--- config.mk ---
export PLATFORM = ihp-sg13g2
export DESIGN_NAME = l2_mem_arbiter
export DESIGN_NICKNAME = d
export VERILOG_FILES = /design/src/rtl/l2_mem_arbiter_pkg.sv /design/src/rtl/l2_arb_control.sv /design/src/rtl/l2_mem_arbiter.sv
export SDC_FILE = /design/constraint.sdc
export NUM_CORES = 1
export LEC_CHECK = 0
export BUFFER_PORTS_ARGS = -buffer_cell sg13g2_buf_1
export CAP_MARGIN = 0
export CORE_ASPECT_RATIO = 0.9
export CORE_MARGIN = 24
export CORE_UTILIZATION = 35
export DETAILED_ROUTE_END_ITERATION = 10
export SETUP_SLACK_MARGIN = 0.02
export SLEW_MARGIN = 20
export SYNTH_ARGS = -nofsm -noshare
export SYNTH_HDL_FRONTEND = slang
export SYNTH_HIERARCHICAL = 1
export SYNTH_SLANG_ARGS = --single-unit
export TNS_END_PERCENT = 10
--- constraint.sdc ---
create_clock -name clk -period 6.9 [get_ports clk]
set_clock_uncertainty 0.1 [all_clocks]
set_input_delay 1.38 -clock clk [delete_from_list [all_inputs] [get_ports clk]]
set_output_delay 1.38 -clock clk [all_outputs]
set_load 0.02 [all_outputs]
--- src/rtl/l2_mem_arbiter_pkg.sv ---
// Shared types for the L2 memory arbiter: line type, arbiter FSM states and
// the cache-line offset width.
package l2_mem_arbiter_pkg;

    localparam int LINE_OFFSET_BITS = 4;

    typedef logic [127:0] lc3b_line;

    typedef enum logic [1:0] {
        IDLE   = 2'd0,
        I_BUSY = 2'd1,
        D_RD   = 2'd2,
        D_WR   = 2'd3
    } lc3b_arb_state;

endpackage

--- src/rtl/l2_arb_control.sv ---
// Grant FSM and round-robin last_grant tracking for the L2 arbiter.
// Produces grant-edge strobes, next-cycle pmem command and current-owner decode.
module l2_arb_control
    import l2_mem_arbiter_pkg::*;
#(
    parameter bit D_FIRST = 1'b1
) (
    input  logic clk,
    input  logic reset,
    input  logic i_req,
    input  logic d_read,
    input  logic d_write,
    input  logic pmem_resp,
    output logic grant_i_s,
    output logic grant_d_s,
    output logic grant_wr_s,
    output logic rd_next_s,
    output logic wr_next_s,
    output logic busy_i_s,
    output logic busy_d_s,
    output logic busy_d_rd_s
);

    lc3b_arb_state state_r;
    lc3b_arb_state next_state_s;
    logic          last_grant_r;        // 1 = D side was granted last
    logic          next_last_grant_s;
    logic          d_req_s;
    lc3b_arb_state d_cmd_s;

    assign d_req_s = d_read | d_write;
    // A simultaneous read+write from the D side is resolved as a writeback.
    assign d_cmd_s = d_write ? D_WR : D_RD;

    // State and round-robin history registers
    always_ff @(posedge clk or posedge reset) begin
        if (reset) begin
            state_r      <= IDLE;
            last_grant_r <= ~D_FIRST;
        end else begin
            state_r      <= next_state_s;
            last_grant_r <= next_last_grant_s;
        end
    end

    // Next-state and last_grant update
    always_comb begin
        next_state_s      = state_r;
        next_last_grant_s = last_grant_r;
        case (state_r)
            IDLE: begin
                if (i_req && d_req_s) begin
                    if (last_grant_r) begin
                        next_state_s      = I_BUSY;
                        next_last_grant_s = 1'b0;
                    end else begin
                        next_state_s      = d_cmd_s;
                        next_last_grant_s = 1'b1;
                    end
                end else if (i_req) begin
                    next_state_s = I_BUSY;
                end else if (d_req_s) begin
                    next_state_s = d_cmd_s;
                end else begin
                    next_state_s = IDLE;
                end
            end
            I_BUSY, D_RD, D_WR: begin
                if (pmem_resp) begin
                    next_state_s = IDLE;
                end else begin
                    next_state_s = state_r;
                end
            end
            default: next_state_s = IDLE;
        endcase
    end

    // Output decode of current and next state
    always_comb begin
        busy_i_s    = (state_r == I_BUSY);
        busy_d_rd_s = (state_r == D_RD);
        busy_d_s    = (state_r == D_RD) || (state_r == D_WR);
        grant_i_s   = (state_r == IDLE) && (next_state_s == I_BUSY);
        grant_d_s   = (state_r == IDLE) && ((next_state_s == D_RD) || (next_state_s == D_WR));
        grant_wr_s  = (state_r == IDLE) && (next_state_s == D_WR);
        rd_next_s   = (next_state_s == I_BUSY) || (next_state_s == D_RD);
        wr_next_s   = (next_state_s == D_WR);
    end

endmodule

--- src/rtl/l2_mem_arbiter.sv ---
// Arbitrates I-cache fills and D-cache fills/writebacks onto one pmem port.
// Holds the request latches and the response/data muxing around l2_arb_control.
module l2_mem_arbiter
    import l2_mem_arbiter_pkg::*;
#(
    parameter int ADDR_W  = 16,
    parameter int LINE_W  = 128,
    parameter bit D_FIRST = 1'b1
) (
    input  logic              clk,
    input  logic              reset,
    input  logic              i_read,
    input  logic [ADDR_W-1:0] i_address,
    output logic [LINE_W-1:0] i_rdata,
    output logic              i_resp,
    input  logic              d_read,
    input  logic              d_write,
    input  logic [ADDR_W-1:0] d_address,
    input  logic [LINE_W-1:0] d_wdata,
    output logic [LINE_W-1:0] d_rdata,
    output logic              d_resp,
    output logic              pmem_read,
    output logic              pmem_write,
    output logic [ADDR_W-1:0] pmem_address,
    output logic [LINE_W-1:0] pmem_wdata,
    input  logic [LINE_W-1:0] pmem_rdata,
    input  logic              pmem_resp
);

    localparam logic [ADDR_W-1:0] LINE_MASK =
        {{(ADDR_W-LINE_OFFSET_BITS){1'b1}}, {LINE_OFFSET_BITS{1'b0}}};

    logic grant_i_s;
    logic grant_d_s;
    logic grant_wr_s;
    logic rd_next_s;
    logic wr_next_s;
    logic busy_i_s;
    logic busy_d_s;
    logic busy_d_rd_s;
    logic rd_done_s;

    logic              pmem_read_r;
    logic              pmem_write_r;
    logic [ADDR_W-1:0] addr_r;
    logic [LINE_W-1:0] wdata_r;
    logic [LINE_W-1:0] rdata_hold_r;

    l2_arb_control #(
        .D_FIRST (D_FIRST)
    ) u_control (
        .clk         (clk),
        .reset       (reset),
        .i_req       (i_read),
        .d_read      (d_read),
        .d_write     (d_write),
        .pmem_resp   (pmem_resp),
        .grant_i_s   (grant_i_s),
        .grant_d_s   (grant_d_s),
        .grant_wr_s  (grant_wr_s),
        .rd_next_s   (rd_next_s),
        .wr_next_s   (wr_next_s),
        .busy_i_s    (busy_i_s),
        .busy_d_s    (busy_d_s),
        .busy_d_rd_s (busy_d_rd_s)
    );

    assign rd_done_s = (busy_i_s | busy_d_rd_s) & pmem_resp;

    // pmem strobes, grant-time request latches and last read-data copy
    always_ff @(posedge clk or posedge reset) begin
        if (reset) begin
            pmem_read_r  <= 1'b0;
            pmem_write_r <= 1'b0;
            addr_r       <= {ADDR_W{1'b0}};
            wdata_r      <= {LINE_W{1'b0}};
            rdata_hold_r <= {LINE_W{1'b0}};
        end else begin
            pmem_read_r  <= rd_next_s;
            pmem_write_r <= wr_next_s;
            if (grant_i_s) begin
                addr_r <= i_address & LINE_MASK;
            end else if (grant_d_s) begin
                addr_r <= d_address & LINE_MASK;
            end
            if (grant_wr_s) begin
                wdata_r <= d_wdata;
            end
            if (rd_done_s) begin
                rdata_hold_r <= pmem_rdata;
            end
        end
    end

    assign pmem_read    = pmem_read_r;
    assign pmem_write   = pmem_write_r;
    assign pmem_address = addr_r;
    assign pmem_wdata   = wdata_r;

    // Completion is forwarded in the same cycle only to the side that owns pmem.
    assign i_resp  = busy_i_s & pmem_resp;
    assign d_resp  = busy_d_s & pmem_resp;
    assign i_rdata = i_resp ? pmem_rdata : rdata_hold_r;
    assign d_rdata = (busy_d_rd_s & pmem_resp) ? pmem_rdata : rdata_hold_r;

endmodule

--- ihp-sg13g2_excerpts/config.mk ---
# From ihp-sg13g2/config.mk (excerpt)
# The design's config.mk overrides what is set with ?=.
export DONT_USE_CELLS += \
sg13g2_lgcp_1 \
sg13g2_sighold \
sg13g2_slgcp_1 \
sg13g2_dfrbp_2
export IO_PLACER_V ?= Metal2
export IO_PLACER_H ?= Metal3
export CORE_MARGIN ?= 17.5
export PLACE_DENSITY ?= 0.65
export MIN_ROUTING_LAYER    ?= Metal2
export MAX_ROUTING_LAYER    ?= Metal5
--- ihp-sg13g2_excerpts/tech.lef ---
# From ihp-sg13g2/lef/sg13g2_tech.lef (excerpt)
LAYER Metal1
  TYPE ROUTING ;
  DIRECTION HORIZONTAL ;
  PITCH 0.42 ;
  WIDTH 0.16 ;
END Metal1
LAYER Metal2
  TYPE ROUTING ;
  DIRECTION VERTICAL ;
  PITCH 0.48 ;
  WIDTH 0.20 ;
END Metal2
LAYER Metal3
  TYPE ROUTING ;
  DIRECTION HORIZONTAL ;
  PITCH 0.42 ;
  WIDTH 0.20 ;
END Metal3
LAYER Metal4
  TYPE ROUTING ;
  DIRECTION VERTICAL ;
  PITCH 0.48 ;
  WIDTH 0.20 ;
END Metal4
LAYER Metal5
  TYPE ROUTING ;
  DIRECTION HORIZONTAL ;
  PITCH 0.42 ;
  WIDTH 0.20 ;
END Metal5
# From ihp-sg13g2/lef/sg13g2_stdcell.lef (excerpt)
SITE CoreSite
  CLASS CORE ;
  SIZE 0.48 BY 3.78 ;
END CoreSite
--- ihp-sg13g2_excerpts/setRC.tcl ---
# From ihp-sg13g2/setRC.tcl (excerpt)
# kohm/um and pF/um, for estimates until the routed wires are extracted.
set_layer_rc -layer Metal2 -resistance 2.53519E-03 -capacitance 1.69121E-04
set_layer_rc -layer Metal3 -resistance 1.54329E-03 -capacitance 1.82832E-04
set_layer_rc -layer Metal4 -resistance 6.31424E-04 -capacitance 1.66454E-04
set_layer_rc -layer Metal5 -resistance 6.84051E-04 -capacitance 8.57431E-05
set_wire_rc -signal -resistance 2.07259E-03 -capacitance 1.73072E-04
set_wire_rc -clock -resistance 2.48603E-03 -capacitance 1.44812E-04
--- ihp-sg13g2_excerpts/cells.lib ---
/* Parts of the Liberty data used for synthesis and timing (excerpt, values as in the source).
   Cells: for some kinds of gate, the type with the most total area after synthesis of the first
   run. It also covers part of the worst setup path after layout of the first run. Some of that
   path's arcs have their delay table, in full. Everything else is left out. */
/* ihp-sg13g2/lib/sg13g2_stdcell_typ_1p20V_25C.lib */
library (sg13g2_stdcell_typ_1p20V_25C) {
  delay_model : table_lookup;
  capacitive_load_unit (1,pf);
  leakage_power_unit : "1pW";
  time_unit : "1ns";
  voltage_unit : "1V";
  input_threshold_pct_fall : 50;
  input_threshold_pct_rise : 50;
  nom_temperature : 25;
  nom_voltage : 1.2;
  output_threshold_pct_fall : 50;
  output_threshold_pct_rise : 50;
  slew_lower_threshold_pct_fall : 20;
  slew_lower_threshold_pct_rise : 20;
  slew_upper_threshold_pct_fall : 80;
  slew_upper_threshold_pct_rise : 80;
  operating_conditions (sg13g2_stdcell_typ_1p20V_25C) {
    process : 1;
    temperature : 25;
    voltage : 1.2;
  }
  lu_table_template (TIMING_DELAY_7x7ds1) {
    variable_1 : input_net_transition;
    variable_2 : total_output_net_capacitance;
  }
  cell (sg13g2_and2_1) {
    area : 9.072;
    cell_leakage_power : 137.61;
    pin (X) {
      direction : "output";
      function : "(A*B)";
    }
    pin (A) {
      direction : "input";
      capacitance : 0.00254256;
    }
    pin (B) {
      direction : "input";
      capacitance : 0.00253612;
    }
  }
  cell (sg13g2_buf_1) {
    area : 7.2576;
    pin (X) {
      direction : "output";
      function : "A";
      timing () {
        related_pin : "A";
        timing_sense : positive_unate;
        timing_type : combinational;
        cell_fall (TIMING_DELAY_7x7ds1) {
          index_1 ("0.0186, 0.0966, 0.174, 0.3294, 0.6408, 1.263, 2.5074");
          index_2 ("0.001, 0.0234, 0.039, 0.0648, 0.108, 0.18, 0.3");
          values ( \
            "0.0526983, 0.107891, 0.142774, 0.200168, 0.296146, 0.455843, 0.722237", \
            "0.0854813, 0.142136, 0.177085, 0.234525, 0.330515, 0.491617, 0.756459", \
            "0.105421, 0.163464, 0.198522, 0.256115, 0.352066, 0.511884, 0.778005", \
            "0.132725, 0.194589, 0.229552, 0.287209, 0.383192, 0.54323, 0.809102", \
            "0.16867, 0.237272, 0.27227, 0.32979, 0.425438, 0.585066, 0.851331", \
            "0.212305, 0.292907, 0.329177, 0.387075, 0.482603, 0.641712, 0.908017", \
            "0.262584, 0.362418, 0.402889, 0.463657, 0.559591, 0.719389, 0.985341" \
          );
        }
      }
    }
    pin (A) {
      direction : "input";
      capacitance : 0.00226339;
    }
  }
  cell (sg13g2_buf_8) {
    area : 23.5872;
    cell_leakage_power : 692.69;
    pin (X) {
      direction : "output";
      function : "A";
    }
    pin (A) {
      direction : "input";
      capacitance : 0.00856578;
    }
  }
  cell (sg13g2_dfrbpq_1) {
    area : 48.9888;
    cell_leakage_power : 510.516;
    pin (Q) {
      direction : "output";
      function : "IQ";
    }
    pin (CLK) {
      direction : "input";
      capacitance : 0.00276968;
    }
    pin (D) {
      direction : "input";
      capacitance : 0.00141962;
    }
    pin (RESET_B) {
      direction : "input";
      capacitance : 0.00508666;
    }
    ff (IQ,IQN) {
      clear : "RESET_B'";
      clocked_on : "CLK";
      next_state : "D";
    }
  }
  cell (sg13g2_mux2_1) {
    area : 18.144;
    cell_leakage_power : 246.339;
    pin (X) {
      direction : "output";
      function : "(!S*A0)+(S*A1)";
    }
    pin (A0) {
      direction : "input";
      capacitance : 0.00278055;
    }
    pin (A1) {
      direction : "input";
      capacitance : 0.00288461;
    }
    pin (S) {
      direction : "input";
      capacitance : 0.00505031;
    }
  }
  cell (sg13g2_nand2_1) {
    area : 7.2576;
    pin (Y) {
      direction : "output";
      function : "!(A*B)";
      timing () {
        related_pin : "A";
        timing_sense : negative_unate;
        timing_type : combinational;
        cell_fall (TIMING_DELAY_7x7ds1) {
          index_1 ("0.0186, 0.0966, 0.174, 0.3294, 0.6408, 1.263, 2.5074");
          index_2 ("0.001, 0.0234, 0.039, 0.0648, 0.108, 0.18, 0.3");
          values ( \
            "0.0301493, 0.124142, 0.187883, 0.29313, 0.469409, 0.762919, 1.25192", \
            "0.0529312, 0.165599, 0.230177, 0.335584, 0.511926, 0.805905, 1.2946", \
            "0.0657727, 0.201198, 0.27019, 0.377409, 0.55381, 0.84744, 1.33675", \
            "0.083334, 0.257155, 0.338092, 0.455491, 0.636576, 0.930417, 1.41947", \
            "0.108238, 0.339725, 0.442995, 0.58445, 0.789091, 1.09727, 1.58804", \
            "0.142924, 0.458353, 0.594399, 0.778627, 1.03151, 1.38982, 1.91688", \
            "0.191579, 0.617376, 0.80621, 1.05328, 1.38733, 1.84044, 2.47157" \
          );
        }
      }
    }
    pin (A) {
      direction : "input";
      capacitance : 0.00288593;
    }
    pin (B) {
      direction : "input";
      capacitance : 0.00297812;
    }
  }
  cell (sg13g2_nor2b_1) {
    area : 9.072;
    cell_leakage_power : 130.258;
    pin (Y) {
      direction : "output";
      function : "!(A+!B_N)";
    }
    pin (A) {
      direction : "input";
      capacitance : 0.00292348;
    }
    pin (B_N) {
      direction : "input";
      capacitance : 0.00226593;
    }
  }
}
# The excerpt's cells in the synthesized netlist of the first run
[synth_cell_usage] cell_type="dfrbpq_1" n=273 area_um2=13373.9
[synth_cell_usage] cell_type="mux2_1" n=536 area_um2=9725.2
[synth_cell_usage] cell_type="buf_8" n=27 area_um2=636.9
[synth_cell_usage] cell_type="and2_1" n=5 area_um2=45.4
[synth_cell_usage] cell_type="buf_1" n=5 area_um2=36.3
[synth_cell_usage] cell_type="nor2b_1" n=4 area_um2=36.3
[synth_cell_usage] cell_type="nand2_1" n=3 area_um2=21.8
[synth_cell_usage] cell_type="other types (17)" n=55 area_um2=716.7
[synth_cell_usage] cell_type="all cells" n=908 area_um2=24592.3

# Cell delays on the worst setup path of the routed design of the first run
# Extracted parasitics: loads include the wires, and delays are computed at the effective capacitance, not at the whole load.
[layout_launch] path_type="input to output" port_arrival_ns=1.3800
[layout_path_arcs] cell_type="buf_1" arc="A->X" edge_in_out="rise->rise" wire_delay_in_ns=0.0001 in_slew_ns=0.0003 fanout=7 output_load_pF=0.0265 cell_delay_ns=0.1159 t_out_ns=1.4960
[layout_path_arcs] cell_type="nand2_1" arc="A->Y" edge_in_out="rise->fall" wire_delay_in_ns=0.0002 in_slew_ns=0.1139 fanout=7 output_load_pF=0.0712 cell_delay_ns=0.3703 t_out_ns=1.8666
[layout_path_arcs] cell_type="buf_2" arc="A->X" edge_in_out="fall->fall" wire_delay_in_ns=0.0015 in_slew_ns=0.4038 fanout=8 output_load_pF=0.0609 cell_delay_ns=0.2521 t_out_ns=2.1202
[layout_path_arcs] cell_type="buf_1" arc="A->X" edge_in_out="fall->fall" wire_delay_in_ns=0.0026 in_slew_ns=0.1074 fanout=8 output_load_pF=0.0536 cell_delay_ns=0.2116 t_out_ns=2.3343
[layout_path_arcs] cell_type="buf_1" arc="A->X" edge_in_out="fall->fall" wire_delay_in_ns=0.0017 in_slew_ns=0.1705 fanout=8 output_load_pF=0.0462 cell_delay_ns=0.2132 t_out_ns=2.5492
[layout_path_arcs] cell_type="buf_1" arc="A->X" edge_in_out="fall->fall" wire_delay_in_ns=0.0009 in_slew_ns=0.1484 fanout=8 output_load_pF=0.0541 cell_delay_ns=0.2247 t_out_ns=2.7747
[layout_path_arcs] cell_type="mux2_1" arc="S->X" edge_in_out="fall->rise" wire_delay_in_ns=0.0007 in_slew_ns=0.1721 fanout=1 output_load_pF=0.0046 cell_delay_ns=0.1802 t_out_ns=2.9556
[layout_path_arcs] cell_type="buf_1" arc="A->X" edge_in_out="rise->rise" wire_delay_in_ns=0.0000 in_slew_ns=0.0391 fanout=1 output_load_pF=0.0253 cell_delay_ns=0.1292 t_out_ns=3.0849
[layout_path_end] arrival_time_ns=3.0854 t_required_ns=5.4200 path_slack_ns=2.3346

==> results.md, run 1 <==
- Status: complete, no violations
- Detail Route Metal3 WL: 38.6 mm
- Core Area: 68600 um^2
- Clock-pin slew on the worst setup and hold paths: 0.03 ns
- Total of max-cap violations: 0
- Actual slew at the worst max-slew pin: 0.651 ns
- Fin. Hold Viols: 0
- Gpl congestion: 0.663
- Vias: 10100
- Max VDD drop: 3.63 mV
- CP Data Arrival Time: 3.09 ns
- Post-synth top area cell: dfrbpq_1
- Final #Nets: 1995
- CTS root buf: buf_16
- Via density: 5.94
- Mapped Area: 24600 um^2
- Hpwl dp: 60.7 mm
- CP startpoint kind: input pin
- #FFs+latches synth: 273
- Setup Total Neg Slack: 0 ns
- RSZ-0062 raised after global routing: no
- Synth cell count leaders: mux2_1, dfrbpq_1, buf_4, buf_8
- Max Fanout on Critical Path: 8
- First-pass GRT wire length: 99.4 mm
- DRT Wirelength: 71.6 mm
- Die Y: 299 um
- Number of global-route vias before repair: 11400
- Cells after synthesis: 908
- Peak Freq: 219 MHz
- Pwr/cell area: 269 nW/um^2
- Syn avg cell area: 27.1 um^2
- H-tree levels: 3
- # rows: 65
- Area post-placement: 29300 um^2
- Area growth from synthesis to layout: 28.4%
- CP required: 5.42 ns
- Post-synthesis cell type count: 24
- Initial antenna violation count: 1
- Max Root-Sink Buffers: 3
- Max-slew violation count: 0
- Fin cells: 1706
- Port bufs: 685
- Final setup fails: 0
- Share of cells above drive strength 1: 3.11%
- Clock sink total: 273
- Slew margin rel.: 74.0%
- Largest cells by area after synthesis: dfrbpq_1, mux2_1, buf_8, buf_4, buf_16
- Ant diodes: 0
- Worst min-delay path category: reg -> reg
- Wire length per cell: 42.0 um
- Final period util: 66.2%
- Synth warnings: 4
- Drt drc: 0
- Post-synth top area share: 54.4%
- Post-cts sizing count: 0
- Die Wd: 327 um
- Iter 0 DRT Violations: 437
- Count leader, synth: mux2_1
- Register area share after synthesis: 54.4%
- Wire length on Metal2: 32.3 mm
- Setup bufs post-CTS: 0
- CP endpoint kind: output port
- WS Path Type: in -> out
- Largest net degree at the start of global routing: 9
- Initial core utilization: 35.8%
- Die footprint: 98000 um^2
- Leak: 2550 nW
- I/O pin count: 698
- Final ANT Viol Nets: 0
- Worst skew pair latency: 0.27 ns
- Final design area excluding fillers: 31600 um^2
- CTS tree: built
- Num tapcells: 0
- WL Metal4: 550 um
- DP Cell Count: 1655
- Gr usage total: 9.25%
- CTS buffer count: 44
- CTS Hold Bufs: 0
- DRT Pass-1 Iters: 4
- Congestion Overflow GR: 0
- Crit path time final: 4.57 ns
- Synth Flop Type: dfrbpq_1
- Max-fanout violation count: 0
==> layout make-up <==
type / count / area, um^2
inverters: 5 / 27.2
tie cells: 4 / 29.0
fillers: 3882 / 37100
repair buffers: 809 / 5870
flip-flops and latches: 273 / 13400
clock buffers: 50 / 2270
clock inverters: 1 / 5.44
multi-input cells: 564 / 9990
==> power by group <==
part	switching, mW	internal [mW]	total (mW)
Clock	0.496	1.05	1.55
Sequential	0.339	3.25	3.59
Combinational	1.82	1.54	3.36
Total	2.66	5.84	8.50
==> stage by stage <==
step	hold WS (ns)	setup WS, ns	utilization, %	power (mW)
5_1_grt	0.221	2.08	46.0	8.87
3_5_place_dp	0.191	2.25	42.7	6.97
2_1_floorplan	0.168	0.653	-	5.92
4_1_cts	0.201	2.24	46.0	8.55
6_report	0.195	2.33	46.0	8.50
3_3_place_gp	0.185	2.27	42.7	6.95
==> placed cells by master (no fill, tap or decap), types with 2 or more instances in the layout <==
cell type  synthesis  routed
buf_16             2      50
a21oi_1            2       2
o21ai_1            3       3
buf_1              5     808
mux2_1           536     536
dfrbpq_1         273     273
nor2b_1            4       4
and2_1             5       5
nand2_1            3       3
inv_1              5       6
nand3_1            2       2
tielo              1       4
==> logic make-up after synthesis <==
kind of cell / after synthesis / share of synthesized area (%)
multiplexers: 536 / 39.5
flip-flops: 273 / 54.4
buffers and inverters: 70 / 4.96
AND/OR/NAND/NOR: 20 / 0.745
AO/OA/AOI/OAI: 7 / 0.280
XOR/XNOR: 1 / 0.0590
other: 1 / 0.0295
==> worst max-delay path: stages <==
cell	delay [ns]
buf_1	0.12
nand2_1	0.37
buf_2	0.25
buf_1	0.21
buf_1	0.21
buf_1	0.22
mux2_1	0.18
buf_1	0.13
==> per-layer routing <==
layer	GRT usage, %	part of all wire, %	vias up
Metal1	-	-	5101
Metal2	19.0	45	4942
Metal3	17.9	54	80
Metal4	0.0784	0.77	6
Metal5	0.0593	0.20	-
==> path summary, 6_finish.rpt <==
check	endpoint	slack (ns)	from	depth (start not counted)
max in group asynchronous	rdata_hold_r[48]$_DFFE_PP0P_	3.81	reset	8
max	d_rdata[22]	2.33	pmem_resp	8
min in group asynchronous	u_control/last_grant_r$_DFFE_PP0P_	1.30	reset	2
min	u_control/last_grant_r$_DFFE_PP0P_	0.20	u_control/last_grant_r$_DFFE_PP0P_	1
min reg2reg	u_control/last_grant_r$_DFFE_PP0P_	0.20	u_control/last_grant_r$_DFFE_PP0P_	1
max reg2reg	rdata_hold_r[47]$_DFFE_PP0P_	4.62	u_control/state_r[1]$_DFF_PP0_	7
==> flip-flops by register name, summed over array words and instances, names as in the netlist <==
name	count
pmem_address	12
pmem_write	1
u_control/state_r	2
pmem_read	1
rdata_hold_r	128
u_control/last_grant_r	1
pmem_wdata	128
Power figures use the tool's default switching activity.
==> inputs of run 2 (changes only) <==
- clock period: 6.9 -> 4.2 ns (I/O delays scaled with it)
==> results.md, run 2 (synthesized netlist as in run 1, its figures left out) <==
- Status: complete, no violations
- RSZ-0062 raised after global routing: no
- Number of global-route vias before repair: 11400
- Area growth from synthesis to layout: 28.8%
- Gr usage total: 9.19%
- WS Path Type: in -> out
- Max Root-Sink Buffers: 3
- DRT Wirelength: 71.9 mm
- Die footprint: 98000 um^2
- Initial core utilization: 35.8%
- Cells along the critical path: buf_1 -> and2_1 -> buf_1 -> buf_1 -> mux2_1 -> buf_1
- DP Cell Count: 1666
- Iter 0 DRT Violations: 437
- Most common cell after layout, fill and taps aside: buf_1
- Worst r2r dst: rdata_hold_r[56]$_DFFE_PP0P_
- Final period util: 75.6%
- I/O pin count: 698
- Num tapcells: 0
- H-tree levels: 3
- Max-slew violation count: 0
- Vias: 10200
- Final #Nets: 2006
- Worst skew pair latency: 0.26 ns
- CP Data Arrival Time: 2.23 ns
- CP Launch Point: pmem_resp
- Setup bufs post-CTS: 0
- Buffers and inverters on the worst path: 4
- Die Wd: 327 um
- Top delay family on crit path: buffers and inverters
- Pwr/cell area: 442 nW/um^2
- Share of cells above drive strength 1: 3.79%
- Gpl congestion: 0.663
- WP depth: 6
- Max VDD drop: 4.75 mV
- Via density: 5.94
- Most frequent cells in the layout: buf_1, mux2_1, dfrbpq_1, buf_16, buf_2
- Post-cts sizing count: 0
- Peak Freq: 315 MHz
- Crit-path max cell delay: 0.38 ns
- Die Y: 299 um
- DRT Pass-1 Iters: 4
- Crit path time final: 3.17 ns
- Max Fanout on Critical Path: 8
- Slowest CP cell: and2_1
- PnR worst setup slack: 1.03 ns
- Setup Total Neg Slack: 0 ns
- Max-fanout violation count: 0
- CP startpoint kind: input pin
- CP required: 3.26 ns
- CTS tree: built
- Worst min-delay path category: reg -> reg
- Clock-pin slew on the worst setup and hold paths: 0.02 ns
- Number of cells on the worst hold path: 1
- Actual slew at the worst max-slew pin: 0.586 ns
- Port bufs: 685
- Drt drc: 0
- Reg-to-Reg Start: u_control/state_r[1]$_DFF_PP0_
- First-pass GRT wire length: 99.3 mm
- Core Area: 68600 um^2
- Leak: 2540 nW
- Pre-CTS WS: 0.996 ns
- CTS buffer count: 44
- Fin cells: 1717
- CTS Hold Bufs: 0
- Final setup fails: 0
- Wire length per cell: 41.9 um
- Clock sink total: 273
- Initial antenna violation count: 1
- Reg2reg path depth: 6
- Crit path top cell by count: buf_1
- Hpwl dp: 61.0 mm
- Ant diodes: 0
- Worst R2R Setup Slack: 2.11 ns
- Congestion Overflow GR: 0
- Total of max-cap violations: 0
- Slew margin rel.: 76.6%
- CP endpoint kind: output port
- Largest net degree at the start of global routing: 9
- CTS root buf: buf_16
- Fin. Hold Viols: 0
- CP endpoint: i_rdata[21]
- # rows: 65
- Final ANT Viol Nets: 0
==> run 2: cell count changes in the layout (fill, tap and decap cells not counted) <==
cell / change
buf_2: +9
buf_4: +2
inv_1: -1
inv_2: +1
==> run 2: cell type report <==
type	count	area (um^2)
clock buffer	50	2270
multi-input combinational	564	9990
clock inverter	1	5.44
fill	3887	37000
sequential	273	13400
timing repair buffer	820	5980
inverter	5	29.0
tie	4	29.0
==> run 2: worst min-delay path by stage <==
stage,end,slack [ns],startpoint
after detailed placement,u_control/last_grant_r$_DFFE_PP0P_,0.19,u_control/last_grant_r$_DFFE_PP0P_
after CTS,u_control/last_grant_r$_DFFE_PP0P_,0.20,u_control/last_grant_r$_DFFE_PP0P_
after floorplan,u_control/last_grant_r$_DFFE_PP0P_,0.17,u_control/last_grant_r$_DFFE_PP0P_
after global routing,pmem_wdata[8]$_DFFE_PP0P_,0.22,pmem_wdata[8]$_DFFE_PP0P_
after global placement,u_control/last_grant_r$_DFFE_PP0P_,0.19,u_control/last_grant_r$_DFFE_PP0P_
final,u_control/last_grant_r$_DFFE_PP0P_,0.20,u_control/last_grant_r$_DFFE_PP0P_
==> run 2: per-stage QoR <==
stage                     hold WS (ns)  power, mW  utilization, %  instance area [um^2]
after floorplan                  0.168       9.68               -                 24600
after global placement           0.190       11.4            42.8                 29400
after detailed placement         0.189       11.5            42.8                 29400
after CTS                        0.199       14.1            46.2                 31700
after global routing             0.224       14.6            46.2                 31700
final                            0.196       14.0            46.2                 31700
==> run 2: layer usage <==
| layer | wire length [um] | global-route usage (%) | vias up |
|---|---|---|---|
| Metal3 | 37500 | 17.1 | 102 |
| Metal1 | - | - | 5124 |
| Metal5 | 20 | 0 | - |
| Metal2 | 33600 | 19.7 | 4973 |
| Metal4 | 781 | 0.126 | 4 |
==> run 2: power breakdown <==
part	internal [mW]	switching (mW)
sequential	5.34	0.561
clock	1.73	0.824
combinational	2.54	3.00
total	9.61	4.38
==> run 2: worst reg2reg max path: cells and delay by family, from the launching register on <==
| family | cells | stage delay [ns] |
|---|---|---|
| simple gates | 1 | 0.11 |
| flops | 1 | 0.23 |
| buf+inv | 3 | 0.85 |
| mux | 1 | 0.21 |
| compound gates | 1 | 0.47 |
